==> config.mk <==
export PLATFORM = ihp-sg13g2
export DESIGN_NAME = operand_fetch
export DESIGN_NICKNAME = d
export VERILOG_FILES = /design/src/rtl/rv_pkg.sv /design/src/rtl/opfetch_fwd.sv /design/src/rtl/operand_fetch.sv
export SDC_FILE = /design/constraint.sdc
export NUM_CORES = 1
export LEC_CHECK = 0
export ABC_CLOCK_PERIOD_IN_PS = 2500
export BUFFER_PORTS_ARGS = -buffer_cell sg13g2_buf_4
export CAP_MARGIN = 20
export CORE_MARGIN = 18
export CORE_UTILIZATION = 40
export CTS_CLUSTER_DIAMETER = 100
export DETAILED_ROUTE_END_ITERATION = 10
export PLACE_DENSITY_LB_ADDON = 0.25
export SLEW_MARGIN = 20
export SYNTH_ARGS = -nofsm -noshare
export SYNTH_HDL_FRONTEND = slang
export SYNTH_SLANG_ARGS = --single-unit
==> constraint.sdc <==
create_clock -name clk -period 2.5 [get_ports clk]
set_clock_uncertainty 0.05 [all_clocks]
set_input_delay 0.25 -clock clk [delete_from_list [all_inputs] [get_ports clk]]
set_output_delay 0.25 -clock clk [all_outputs]
set_load 0.01 [all_outputs]
==> src/rtl/rv_pkg.sv <==
// Shared pipeline constants and types for the register-read stage.
package rv_pkg;

    localparam int XLEN   = 32;
    localparam int REG_AW = 5;
    localparam int CTRL_W = 16;

    typedef enum logic [1:0] {
        OF_IDLE = 2'd0,
        OF_READ = 2'd1,
        OF_HOLD = 2'd2
    } opfetch_state_t;

    // True when a writeback targets a real (non-x0) source register.
    function automatic logic wb_hits(input logic wr,
                                     input logic [REG_AW-1:0] wb_rd,
                                     input logic [REG_AW-1:0] rs);
        return wr && (wb_rd == rs) && (rs != 5'd0);
    endfunction

endpackage

==> src/rtl/opfetch_fwd.sv <==
// Per-operand forwarding mux: live writeback override with x0 forced to zero.
module opfetch_fwd
    import rv_pkg::*;
#(
    parameter int W = XLEN
) (
    input  logic [REG_AW-1:0] idx,
    input  logic [W-1:0]      src,
    input  logic              wb_wr,
    input  logic [REG_AW-1:0] wb_rd,
    input  logic [W-1:0]      wb_data,
    output logic [W-1:0]      operand
);

    // Select x0 zero, same-cycle writeback, or the stage's own source.
    always_comb begin
        operand = src;
        if (idx == 5'd0) begin
            operand = {W{1'b0}};
        end else if (wb_hits(wb_wr, wb_rd, idx)) begin
            operand = wb_data;
        end else begin
            operand = src;
        end
    end

endmodule

==> src/rtl/operand_fetch.sv <==
// Register-read stage: drives regfile addresses, captures 1-cycle-late data, holds under back-pressure.
// Build option OPFETCH_BYPASS_EN enables pending-bypass capture and live writeback forwarding.
module operand_fetch
    import rv_pkg::*;
#(
    parameter int XLEN   = rv_pkg::XLEN,
    parameter int CTRL_W = rv_pkg::CTRL_W
) (
    input  logic              clk,
    input  logic              rstn,
    input  logic              flush,
    input  logic              in_valid,
    output logic              in_ready,
    input  logic [4:0]        in_rs1,
    input  logic [4:0]        in_rs2,
    input  logic [4:0]        in_rd,
    input  logic [XLEN-1:0]   in_pc,
    input  logic [XLEN-1:0]   in_imm,
    input  logic [CTRL_W-1:0] in_ctrl,
    output logic [4:0]        rf_rs1,
    output logic [4:0]        rf_rs2,
    input  logic [XLEN-1:0]   rf_rs1_d,
    input  logic [XLEN-1:0]   rf_rs2_d,
    input  logic              wb_wr,
    input  logic [4:0]        wb_rd,
    input  logic [XLEN-1:0]   wb_data,
    output logic              out_valid,
    input  logic              out_ready,
    output logic [XLEN-1:0]   out_rs1_d,
    output logic [XLEN-1:0]   out_rs2_d,
    output logic [4:0]        out_rd,
    output logic [XLEN-1:0]   out_pc,
    output logic [XLEN-1:0]   out_imm,
    output logic [CTRL_W-1:0] out_ctrl
);

`ifdef OPFETCH_BYPASS_EN
    localparam logic BYPASS_EN = 1'b1;
`else
    localparam logic BYPASS_EN = 1'b0;
`endif

    opfetch_state_t state_r, state_next_s;
    logic             in_ready_s, accept_s, fwd_wr_s;
    logic [4:0]       rs1_r, rs2_r;
    logic [XLEN-1:0]  held1_r, held2_r;
    logic [XLEN-1:0]  src1_s, src2_s, op1_s, op2_s;

    assign in_ready_s = !flush && ((state_r == OF_IDLE) || out_ready);
    assign accept_s   = in_valid && in_ready_s;
    assign in_ready   = in_ready_s;
    assign out_valid  = (state_r != OF_IDLE);
    assign fwd_wr_s   = wb_wr & BYPASS_EN;
    assign rf_rs1     = rstn ? in_rs1 : 5'd0;
    assign rf_rs2     = rstn ? in_rs2 : 5'd0;

    // State register.
    always_ff @(posedge clk or negedge rstn) begin
        if (!rstn) begin
            state_r <= OF_IDLE;
        end else begin
            state_r <= state_next_s;
        end
    end

    // Next-state: flush wins, a transfer with a new accept refills READ with no bubble.
    always_comb begin
        state_next_s = state_r;
        if (flush) begin
            state_next_s = OF_IDLE;
        end else begin
            case (state_r)
                OF_IDLE: begin
                    if (accept_s) state_next_s = OF_READ;
                    else          state_next_s = OF_IDLE;
                end
                OF_READ, OF_HOLD: begin
                    if (out_ready) state_next_s = accept_s ? OF_READ : OF_IDLE;
                    else           state_next_s = OF_HOLD;
                end
                default: state_next_s = OF_IDLE;
            endcase
        end
    end

    // Capture pass-through fields and source indices on accept.
    always_ff @(posedge clk or negedge rstn) begin
        if (!rstn) begin
            rs1_r    <= 5'd0;
            rs2_r    <= 5'd0;
            out_rd   <= 5'd0;
            out_pc   <= {XLEN{1'b0}};
            out_imm  <= {XLEN{1'b0}};
            out_ctrl <= {CTRL_W{1'b0}};
        end else if (accept_s) begin
            rs1_r    <= in_rs1;
            rs2_r    <= in_rs2;
            out_rd   <= in_rd;
            out_pc   <= in_pc;
            out_imm  <= in_imm;
            out_ctrl <= in_ctrl;
        end
    end

`ifdef OPFETCH_BYPASS_EN
    logic            pend1_r, pend2_r;
    logic [XLEN-1:0] pend_data1_r, pend_data2_r;

    // A write on the accept edge is invisible to the regfile read, so remember it.
    always_ff @(posedge clk or negedge rstn) begin
        if (!rstn) begin
            pend1_r      <= 1'b0;
            pend2_r      <= 1'b0;
            pend_data1_r <= {XLEN{1'b0}};
            pend_data2_r <= {XLEN{1'b0}};
        end else if (accept_s) begin
            pend1_r      <= wb_hits(wb_wr, wb_rd, in_rs1);
            pend2_r      <= wb_hits(wb_wr, wb_rd, in_rs2);
            pend_data1_r <= wb_data;
            pend_data2_r <= wb_data;
        end
    end

    assign src1_s = (state_r == OF_READ) ? (pend1_r ? pend_data1_r : rf_rs1_d) : held1_r;
    assign src2_s = (state_r == OF_READ) ? (pend2_r ? pend_data2_r : rf_rs2_d) : held2_r;

    // Track the forwarded operand every stalled cycle so later writebacks stay visible.
    always_ff @(posedge clk or negedge rstn) begin
        if (!rstn) begin
            held1_r <= {XLEN{1'b0}};
            held2_r <= {XLEN{1'b0}};
        end else if (!flush && (state_r != OF_IDLE) && !out_ready) begin
            held1_r <= op1_s;
            held2_r <= op2_s;
        end
    end
`else
    assign src1_s = (state_r == OF_READ) ? rf_rs1_d : held1_r;
    assign src2_s = (state_r == OF_READ) ? rf_rs2_d : held2_r;

    // Freeze the regfile data once on entry to HOLD.
    always_ff @(posedge clk or negedge rstn) begin
        if (!rstn) begin
            held1_r <= {XLEN{1'b0}};
            held2_r <= {XLEN{1'b0}};
        end else if (!flush && (state_r == OF_READ) && !out_ready) begin
            held1_r <= op1_s;
            held2_r <= op2_s;
        end
    end
`endif

    opfetch_fwd #(.W(XLEN)) u_fwd1 (
        .idx     (rs1_r),
        .src     (src1_s),
        .wb_wr   (fwd_wr_s),
        .wb_rd   (wb_rd),
        .wb_data (wb_data),
        .operand (op1_s)
    );

    opfetch_fwd #(.W(XLEN)) u_fwd2 (
        .idx     (rs2_r),
        .src     (src2_s),
        .wb_wr   (fwd_wr_s),
        .wb_rd   (wb_rd),
        .wb_data (wb_data),
        .operand (op2_s)
    );

    assign out_rs1_d = op1_s;
    assign out_rs2_d = op2_s;

endmodule

# After elaboration in Yosys (flattened, before gate mapping)
# Index checks and enable logic that the tools add are counted.
# classes
addsub,0
bitwise_logic,0
muxes,10
order_cmp,0
n_reduce_logical,12
n_mul,0
n_shift,0
n_div,0
n_eq_ne,2
# ops
cell,count
$mux 32,4
$logic_not 5->1,2
$mux 5,2
$logic_and 1x1->1,4
$mux 2,2
$pmux 2 s2,1
$eq 2x1->1 const B,1
$eq 2x2->1 const B,1
$logic_not 1->1,2
$logic_not 2->1,1
$reduce_bool 2->1,1
$reduce_or 2->1,1
$logic_or 1x1->1,1
$mux 1,1
# totals
n_memories,0
output_inout_bits,161
in_bits,202
elab_cells,33
romBits,0
ram_bits,0
regBits,161
latchBits,0

# Longest topological paths before layout
# Gate-level depths: netlist (run 1).
# logic_depth
word_depth,8
mapped_depth,6
mapped_depth_nobuf,3

# Modules after synthesis
# Synthesis (run 1) repeated with hierarchy kept, for this count alone.
# unflattened
cells_unflattened,682
area_unflattened_um2,14870.8
# modules_own_cells
mod,cells_per_inst,instances,seq_area_each_um2,area_per_inst_um2
operand_fetch,434,1,7887.2,12591.9
opfetch_fwd,124,2,0.0,1139.4

# Least setup slack after synthesis (run 1)
# Ideal clock, no wire load.
# synth_timing
path_type,register to output
start,register state_r[1]
end,output port out_rs2_d[10]
arrival_time_ps,756
slack_ps,1444
path_stages_with_launch,7
cell_sequence,dfrbpq_1 > nand2b_1 > buf_2 > buf_2 > buf_2 > nand2_1 > a21oi_1
# synth_via
elab_chain_len,3
# synth_rtl
element,line,rtl
from (decl),operand_fetch.sv:43,"opfetch_state_t state_r, state_next_s;"
from (signal assigned),operand_fetch.sv:62,state_r <= state_next_s;
$eq 2x1->1,operand_fetch.sv:139,assign src2_s = (state_r == OF_READ) ? rf_rs2_d : held2_r;
$mux 32,operand_fetch.sv:139,
$mux 32,opfetch_fwd.sv:18,if (idx == 5'd0) begin
to (decl),operand_fetch.sv:30,"output logic [XLEN-1:0] out_rs2_d,"
# No other way between the ends.

# Worst setup path after layout (run 1)
# layout_timing
start,register state_r[0]
end,output port out_rs2_d[27]
# Same word-level chain as after synthesis.

==> impl_results.md, run 1 <==
- Hold path startpoint: rf_rs1_d[13]
- DRC viols: 0
- DP Area: 18800 µm²
- CTS sink cnt: between 150 and 200
- FP Rows: between 40 and 50
- Worst-Skew Late Latency: 0.37 ns
- Initial antenna violation count: 0
- Synth top area share: between 50% and 60%
- Final setup violation count: 0
- Nets: between 1000 and 1500
- Via/cell ratio: about 5.6
- Failing checks: max-fanout violations
- R2r setup slk: slightly below 0.9 ns
- Core Box Area: 34500 µm²
- Maximum vdd drop: 5.34 mV
- Worst r2r src: rs2_r[3]
- Via count: 6862
- Number of global-route vias before repair: 7480
- Clock buffer count from CTS: between 40 and 50
- Lkg Pwr: slightly above 1 µW
- Setup bufs post-CTS: 0
- Top_reg_cell synth: dfrbpq_1
- Pint: 6900 µW
- IO Pins: 363
- Mean Syn Cell Area: 18.9 µm²
- Grt total ovfl: 0
- First-pass GRT wire length: 51.7 mm
- Register area share after synthesis: 56.6%
- Detailed placer's ending HPWL: 28.2 mm
- Post-Syn Instances: 736
- Clock Path Buffers: 3
- Fmax: 494 MHz
- Final hold vios: 0
- Worst Max-Slew Pin Slew: ~0.44 ns
- Status: complete, but fails checks
- Crit path kind: reg -> out
- # Taps: 0
- Crit path max-delay cell type: nor2b_1
- CTS tree: built
- Fraction of layout cells with a size suffix above 1: a little under a third
- Crit share post-route: 80.9%
- Yosys warns: 1
- H-tree levels: 5
- Max-cap violations: 0
- Die ar.: 49600 µm²
- Crit path cell chain: nor2b_1 -> buf_2 -> buf_1 -> buf_1 -> nand2_1 -> a21oi_1 -> buf_4
- Max-fanout violation count: 1
- Root Driver: buf_8
- Final min period: 2.02 ns
- Worst setup EP type: primary output
- Overall routing resource usage: 9.11%
- Clock network power share: 31.9%
- Post-CTS Resized: 0
- Data required, critical path: around 2.2 ns
- CP Launch Type: register
- Post-synth top cells: dfrbpq_1 (161), nand2_1 (128), o21ai_1 (128), mux2_1 (95), a21oi_1 (67)
- PortBufs: about 320
- Post-route cell area: 21100 µm²
- Beginning of the critical path: state_r[0]
- CP arrival: 1.72 ns
- Synth area leaders: dfrbpq_1 (57%), mux2_1 (12%), o21ai_1 (8.3%)
- Synth cell types: 18
- Routed Wire Length: 35.0 mm
- Largest net degree at the start of global routing: 17
- Most frequent CP cell: buf_1
- Cts hold-fix bufs: 26
- Remaining antenna violation count: 0
- PwrDens: 405 nW/µm²
- Slew Viols, Final: 0
- Rel. slew slack: 82.6%
- Reg power frac: around 50%
- Buf/Inv on CP: 4
- Initial cell density of the core: 40.4%
- #FFs+latches synth: 161
- Max stage delay on crit path: between 0.3 and 0.4 ns
- Chip width: about 220 µm
- Post-synthesis cell area: 13900 µm²
- Leading area contributor after synthesis: dfrbpq_1
- Crit path max-delay family: buffers and inverters
- Routed len/inst: 28.7 µm
- Die Y-Extent: 223 µm
- ANT cells: 0
- Switching Fraction: 19.4%
- Worst-path clk slew: 0.03 ns
- RSZ-0062 raised after global routing: no
- Routability Congestion: 0.610
- Synthesis-to-finish area growth: 51.7%
- Most frequent cell after synthesis: dfrbpq_1
- Critical path peak fanout: 8
- Synthesized Nets: ~940
- Drt initial violations: approximately 270
- Hold WC Path Type: in -> reg
- 1st-pass router iterations: 4
- Net load switching power: 1660 µW
- Comb pwr share: 18.1%
- Setup tns final: 0 ns
-- metal layers --
metal   track usage, %  wire length [µm]  vias to the layer above
Metal1               -                 -                     3658
Metal2            19.8             17000                     3163
Metal3            16.9             17800                       41
Metal4               0               274                        0
Metal5               0                 0                        -
-- state kept, by name, summed over array words and instances, names as in the netlist --
register,cells
rs2_r,5
out_ctrl,16
held2_r,32
held1_r,32
out_imm,32
state_r,2
out_pc,32
rs1_r,5
out_rd,5
-- through the flow --
step	total power, µW	utilization (%)	setup slack (ns)	cells	hold slack [ns]
6_report	8560	61.3	0.477	1223	0.0140
5_1_grt	8880	61.3	0.287	1223	-0.000913
4_1_cts	8570	60.0	0.427	1195	0.000169
3_5_place_dp	5800	54.4	0.819	1119	0.234
3_3_place_gp	5780	54.4	0.837	1119	0.230
2_1_floorplan	4880	-	1.44	736	0.219
-- area by class of cell --
class	instances	area [µm²]
Multi-Input combinational cell	504	5210
Timing Repair Buffer	507	6540
Inverter	1	5.44
Sequential cell	161	7890
Clock buffer	49	1500
Fill cell	1746	13400
Clock inverter	1	5.44
-- cell usage in the layout (no fill, tap or decap) --
cell / count
a21o_1: 1
a21oi_1: 67
and2_1: 10
buf_1: 121
buf_16: 16
buf_2: 8
buf_4: 324
buf_8: 33
dfrbpq_1: 161
dlygate4sd3_1: 54
inv_1: 2
mux2_1: 95
nand2_1: 128
nand2b_1: 3
nand3_1: 64
nor2_1: 1
nor2b_1: 3
nor4_1: 2
o21ai_1: 128
or2_1: 2
-- worst reg2reg max path, delay by kind of cell, from the launching register on --
kind | cells | stage delay, ns
buffers and inverters | 3 | 0.64
DFF | 1 | 0.18
and+or+nand+nor | 2 | 0.52
AOI/OAI and AO/OA | 1 | 0.11
-- cells by family (layout without fill, tap and decap cells) --
family,Yosys count,in the layout,share of synthesized area [%]
mux,95,95,12.4
compound gates,196,196,12.8
buf+inv,71,558,6.08
simple gates,213,213,12.2
flops,161,161,56.6
-- power groups by stage --
| stage | registers (µW) | clock network (µW) | logic [µW] |
|---|---|---|---|
| floorplan | 4300 | 0 | 575 |
| global placement | 4300 | 0 | 1490 |
| detailed placement | 4300 | 0 | 1500 |
| CTS | 4280 | 2760 | 1530 |
| global route | 4320 | 2880 | 1680 |
| finish | 4280 | 2730 | 1550 |
-- path summary, 6_finish.rpt --
kind / endpoint / cells past startpoint
setup / recovery: out_rs2_d[27] / 7
hold / removal: held1_r[13] / 3
setup reg to reg: held2_r[30] / 6
hold reg to reg: held1_r[19] / 2
max in group asynchronous: out_pc[19] / 5
min in group asynchronous: out_ctrl[2] / 2
Power figures use the tool's default switching activity.
==> inputs of run 2 (changes only) <==
ABC_CLOCK_PERIOD_IN_PS = 1680   (was 2500)
clock period = 1.68 ns   (was 2.5 ns; I/O delays follow)
==> run 2 against run 1 <==
Compared with the run above: sequential cell count did not move; the run still ends with max-fanout violations unresolved; global-route usage rose by 1.3 points; first-iteration DRC count rose by 13%; register-to-register slack got worse by 0.59 ns; largest power group unchanged; combinational power rose by 67%; largest cell class is now non-clock buffers; hold slack improved by 0.22 ns; worst setup slack got worse by 0.36 ns; sequential power rose by 49%; utilization rose by 6.6 points; non-clock buffer count rose by 121; routed wire length rose by 12%.
==> impl_results.md, run 2 (same netlist as run 1, synthesis figures left out) <==
- Crit path cell chain: nand2b_1 -> buf_8 -> buf_2 -> buf_1 -> nand2_1 -> a21oi_1 -> buf_4
- Clock buffer count from CTS: 49 (unchanged)
- IO Pins: 363 (unchanged)
- Failing checks: max-fanout violations
- Final setup violation count: 0 (unchanged)
- Core Box Area: 34500 µm² (unchanged)
- H-tree levels: 5 (unchanged)
- Via/cell ratio: 5.52 (-1.6%)
- Reg2reg path depth: 5 (-1)
- DRC viols: 0 (unchanged)
- Crit path kind: reg -> out
- Worst Hold Path EP: held1_r[19]
- Root Driver: buf_8
- Worst r2r src: state_r[1]
- Synthesis-to-finish area growth: 68.1%
- Hold path startpoint: out_ready
- Worst hold stages: 5 (+2)
- First-pass GRT wire length: 59.4 mm (+15%)
- Routability Congestion: 0.625 (+2.4%)
- Remaining antenna violation count: 0 (unchanged)
- 1st-pass router iterations: 4 (unchanged)
- Status: complete, but fails checks
- CTS sink cnt: 161 (unchanged)
- Fraction of layout cells with a size suffix above 1: 33.6% (+2.4 points)
- PortBufs: 324 (unchanged)
- Initial cell density of the core: 40.4% (unchanged)
- CP Launch Type: register
- Fmax: approximately 640 MHz
- Overall routing resource usage: 10.4% (+1.3 points)
- DP Area: 19100 µm² (+2.0%)
- Crit path max-delay cell type: dfrbpq_1
- Routed len/inst: 29.2 µm (+1.8%)
- Worst Max-Slew Pin Slew: 0.424 ns (-0.0130 ns)
- Detailed placer's ending HPWL: 28.6 mm (+1.3%)
- Post-route cell area: 23400 µm² (+11%)
- Max stage delay on crit path: 0.22 ns (-0.09 ns)
- FP Rows: 49 (unchanged)
- Fin worst setup slack: 0.120 ns (-0.357 ns)
- R2r setup slk: 0.29 ns (-0.59 ns)
- Cells after DPL: 1131 (+1.1%)
- Via count: 7418 (+8.1%)
- Die ar.: 49600 µm² (unchanged)
- RSZ-0062 raised after global routing: yes
- Data required, critical path: 1.46 ns (-0.74 ns)
- Nets: 1547 (+8.5%)
- Max-fanout violation count: 1 (unchanged)
- CTS tree: built
- Largest net degree at the start of global routing: 17 (unchanged)
- Worst-Skew Late Latency: 0.36 ns (about the same)
- Initial antenna violation count: 0 (unchanged)
- Crit share post-route: around 93%
- Chip width: 223 µm (unchanged)
- Lkg Pwr: 0.969 µW (-6.6%)
- Hold WC Path Type: in -> reg
- Most common cell after layout, fill and taps aside: buf_4
- Place WS: 0.286 ns (-0.533 ns)
- Routed Wire Length: 39.2 mm (+12%)
- Final hold vios: 0 (unchanged)
- Grt total ovfl: 0 (unchanged)
- Worst setup EP type: primary output
- Final Util: 67.9% (+6.6 points)
- Clock Path Buffers: 3 (unchanged)
- ANT cells: 0 (unchanged)
- FILL cells: 1482 (-15%)
- Rel. slew slack: 83.1% (+0.52 points)
- Reg2reg end: out_pc[21]
- Max-cap violations: 0 (unchanged)
- Critical path peak fanout: 8 (unchanged)
- Finished Layout Cells: 1344 (+9.9%)
- PwrDens: 557 nW/µm² (+38%)
- Die Y-Extent: 223 µm (unchanged)
- Worst-path clk slew: 0.03 ns (about the same)
- Most frequent cells in the layout: buf_4 (336), dfrbpq_1 (161), dlygate4sd3_1 (160), nand2_1 (128), o21ai_1 (128)
- Drt initial violations: 304 (+13%)
- Setup tns final: 0 ns (unchanged)
- CP arrival: 1.34 ns (-0.38 ns)
- Slew Viols, Final: 0 (unchanged)
- Final min period: approximately 1.6 ns
- Maximum vdd drop: 8.27 mV (+55%)
- # Taps: 0 (unchanged)
- Number of global-route vias before repair: 8332 (+11%)
-- run 2: cell types whose count changed in the layout (fill, tap and decap cells not counted), moves of 2 or more --
cell / delta
a21oi_1: -2
a21oi_2: +2
buf_1: -49
buf_2: +36
buf_4: +12
buf_8: +16
dlygate4sd3_1: +106
nor2b_1: -3
nor2b_2: +3
-- run 2: how the worst max path moves through the flow --
stage                    endpoint  slack, ns        from  cells past startpoint
finish              out_rs1_d[13]       0.12  state_r[1]                      7
global route        out_rs2_d[27]     -0.002    rs2_r[2]                      6
global placement    out_rs1_d[13]       0.31    rs1_r[2]                      6
CTS                 out_rs1_d[10]      0.006  state_r[1]                      7
floorplan             out_imm[27]       0.66  state_r[1]                      6
detailed placement  out_rs1_d[13]       0.29    rs1_r[2]                      6
-- run 2: layout make-up --
class | count | area, µm² | share of cell area, %
Timing Repair Buffer | 628 | 8790 | 37.5
Sequential cell | 161 | 7890 | 33.7
Multi-Input combinational cell | 504 | 5240 | 22.4
Clock buffer | 49 | 1500 | 6.42
Clock inverter | 1 | 5.44 | 0.0232
Inverter | 1 | 5.44 | 0.0232
-- run 2: worst max-delay path: cells and delay by family, from the launching register on --
family	cells	cell delay [ns]
flops	1	0.22
buf+inv	4	0.47
simple gates	2	0.19
compound gates	1	0.10
-- run 2: through the flow --
stage	total power, µW	hold WS [ns]
after floorplan	7260	0.215
after global placement	8650	0.228
after detailed placement	8690	0.234
after CTS	13000	0.224
after global routing	13500	0.247
final	13000	0.235
-- run 2: where the power goes --
| group | switching (µW) | internal (µW) | total [µW] |
|---|---|---|---|
| Combinational | 1050 | 1530 | 2590 |
| Clock | 1250 | 2820 | 4070 |
| Sequential | 279 | 6110 | 6390 |
| Total | 2580 | 10500 | 13000 |
-- run 2: layer usage --
layer	wire length [µm]	part of all wire, %	GRT usage [%]
Metal2	19900	51	24.3
Metal3	18800	48	17.9
Metal5	0	0	0
Metal4	506	1.3	0
-- run 2: repair_timing --
item	4_1_cts	5_1_grt
setup endpoints to repair	48	62
setup buffers	0	3
hold buffers	160	0
endpoints found under the hold margin	160	0
resized for setup	6	37
==> inputs of run 3 (changes only) <==
BUFFER_PORTS_ARGS = -buffer_cell sg13g2_buf_2   (was -buffer_cell sg13g2_buf_4)
HOLD_SLACK_MARGIN = 0.03   (was not set)
MAX_ROUTING_LAYER = Metal4   (was not set)
==> run 3 against run 2 <==
Compared with the run above: the run still ends with max-fanout violations unresolved; clock power about the same; utilization is 5.4 points lower; die area did not move; non-clock buffer count grew 12; cell area fell by 7.9%; register-to-register slack improved by 0.02 ns; sequential share of layout area up 2.9 points; global-route usage grew 3.7 points; largest cell class is now sequential cells.
==> impl_results.md, run 3 (same netlist as run 1, synthesis figures left out) <==
- Status: complete, but fails checks
- Failing checks: max-fanout violations
- Buf/Inv on CP: 4 (unchanged)
- PwrDens: 584 nW/µm² (+5.0%)
- Max stage delay on crit path: 0.22 ns (about the same)
- Detailed placer's ending HPWL: 27.2 mm (-4.7%)
- Max-fanout violation count: 1 (unchanged)
- Final Util: 62.6% (-5.4 points)
- Crit path kind: reg -> out
- Fmax: 631 MHz (-1.6%)
- Via count: 7661 (+3.3%)
- Root Driver: buf_8
- Maximum vdd drop: 17.6 mV (+110%)
- CTS sink cnt: 161 (unchanged)
- Post-route cell area: 21600 µm² (-7.9%)
- Crit path max-delay cell type: dfrbpq_1
- Crit path cell chain: nor2b_2 -> buf_8 -> buf_2 -> buf_2 -> nand2_1 -> a21oi_1 -> buf_2
- Rel. slew slack: 89.6% (+6.4 points)
- DP Area: 17300 µm² (-9.3%)
- Clock Path Buffers: 3 (unchanged)
- Final hold vios: 0 (unchanged)
- Worst hold margin: 0.135 ns (-0.100 ns)
- CTS tree: built
- Worst Max-Slew Pin Slew: 0.262 ns (-0.162 ns)
- Drt initial violations: 332 (+9.2%)
- Via/cell ratio: 5.65 (+2.4%)
- Core Box Area: 34500 µm² (unchanged)
- Slew Viols, Final: 0 (unchanged)
- Grt total ovfl: 0 (unchanged)
- Remaining antenna violation count: 0 (unchanged)
- DRC viols: 0 (unchanged)
- Number of global-route vias before repair: 8458 (+1.5%)
- Die Y-Extent: 223 µm (unchanged)
- 1st-pass router iterations: 4 (unchanged)
- # Taps: 0 (unchanged)
- Crit share post-route: 94.4% (+1.5 points)
- Clock network power share: 32.4% (+1.2 points)
- CP Launch Type: register
- H-tree levels: 5 (unchanged)
- Comb pwr share: 17.1% (-2.7 points)
- Hold WC Path Type: in -> reg
- FP Rows: 49 (unchanged)
- Max-cap violations: 0 (unchanged)
- ANT cells: 0 (unchanged)
- PortBufs: 324 (unchanged)
- Overall routing resource usage: 14.1% (+3.7 points)
- Initial cell density of the core: 40.4% (unchanged)
- Crit path max-delay family: buffers and inverters
- Most frequent cells in the layout: buf_2 (351), dfrbpq_1 (161), dlygate4sd3_1 (160), nand2_1 (128), o21ai_1 (128)
- FILL cells: 1617 (+9.1%)
- Worst setup EP type: primary output
- Critical path peak fanout: 8 (unchanged)
- FF+latch area: 7890 µm² (unchanged)
- Final setup violation count: 0 (unchanged)
- Reg power frac: 50.5% (+1.6 points)
- Chip width: 223 µm (unchanged)
- Finished Layout Cells: 1356 (+0.89%)
- Most common cell after layout, fill and taps aside: buf_2
- Final min period: 1.59 ns (+0.0253 ns)
- Routed len/inst: 28.8 µm (-1.2%)
- Net load switching power: 2540 µW (-1.7%)
- Fraction of layout cells with a size suffix above 1: 31.0% (-2.6 points)
- Nets: 1559 (+0.78%)
- Die ar.: 49600 µm² (unchanged)
- Lkg Pwr: 1.03 µW (+6.2%)
- Synthesis-to-finish area growth: 54.8%
- Most frequent CP cell: buf_2
- Worst-path clk slew: 0.03 ns (about the same)
- Routability Congestion: 0.781 (+25%)
- Routed Wire Length: 39.1 mm (-0.32%)
- First-pass GRT wire length: 58.1 mm (-2.3%)
- IO Pins: 363 (unchanged)
- Switching Fraction: 20.1% (+0.34 points)
- Multi-input gate area: 5230 µm² (-0.21%)
- Clock buffer count from CTS: 49 (unchanged)
- Data required, critical path: 1.46 ns (about the same)
- Cells after DPL: 1140 (+0.80%)
- Pint: 10100 µW (-3.7%)
- Total power: 12600 µW (-3.3%)
- Initial antenna violation count: 0 (unchanged)
- CP arrival: 1.37 ns (+0.03 ns)
- Worst-Skew Late Latency: 0.36 ns (about the same)
- Largest net degree at the start of global routing: 17 (unchanged)
## run 3: cell count changes in the layout (fill, tap and decap cells not counted), sizes merged
cell,before,now
buf,517,529
## run 3: power groups by stage
stage	Combinational, µW	Sequential (µW)	Clock [µW]
6_report	2160	6370	4090
3_5_place_dp	1880	6380	0
2_1_floorplan	856	6400	0
4_1_cts	2110	6360	4110
5_1_grt	2330	6420	4290
3_3_place_gp	1850	6380	0
## run 3: timing repair
item                                    4_1_cts  5_1_grt
endpoints found under the setup margin       51       44
hold buffers                                160        0
setup buffers                                 2        4
resized for setup                             4       13
endpoints found under the hold margin       160        0
## run 3: cell type report
cell class / count / share of cell area (%)
sequential: 161 / 36.5
clock buffer: 49 / 6.97
inverter: 1 / 0.0252
clock inverter: 1 / 0.0252
timing repair buffer: 640 / 32.2
multi-input combinational: 504 / 24.2
## run 3: through the flow
| stage | setup slack (ns) | TNS [ns] |
|---|---|---|
| detailed placement | 0.261 | 0 |
| floorplan | 0.663 | 0 |
| finish | 0.0945 | 0 |
| CTS | 0.00827 | 0 |
| global placement | 0.300 | 0 |
| global route | -0.0174 | -0.0697 |
## run 3: worst min-delay path, stage by stage
cell and delay, ns:
buf_2 0.06, nor2_1 0.08, buf_1 0.09, nand3_1 0.05, o21ai_1 0.05
## run 3: metal layers
layer | global-route usage, % | part of all wire (%) | wire [µm]
Metal5 | - | 0 | 0
Metal4 | 0.142 | 1.9 | 728
Metal3 | 17.7 | 48 | 18900
Metal2 | 23.7 | 50 | 19500
## run 3: worst paths after layout
| path | cells past startpoint | slack (ns) | start | to |
|---|---|---|---|---|
| min in group asynchronous | 2 | 0.41 | rstn | held2_r[14] |
| worst max register to register | 6 | 0.31 | state_r[1] | rs1_r[1] |
| worst max-delay path | 7 | 0.09 | state_r[0] | out_rs2_d[7] |
| max in group asynchronous | 4 | 0.61 | rstn | held2_r[10] |
| worst min-delay path | 5 | 0.14 | out_ready | held2_r[22] |
| worst min register to register | 2 | 0.24 | held2_r[5] | held2_r[5] |
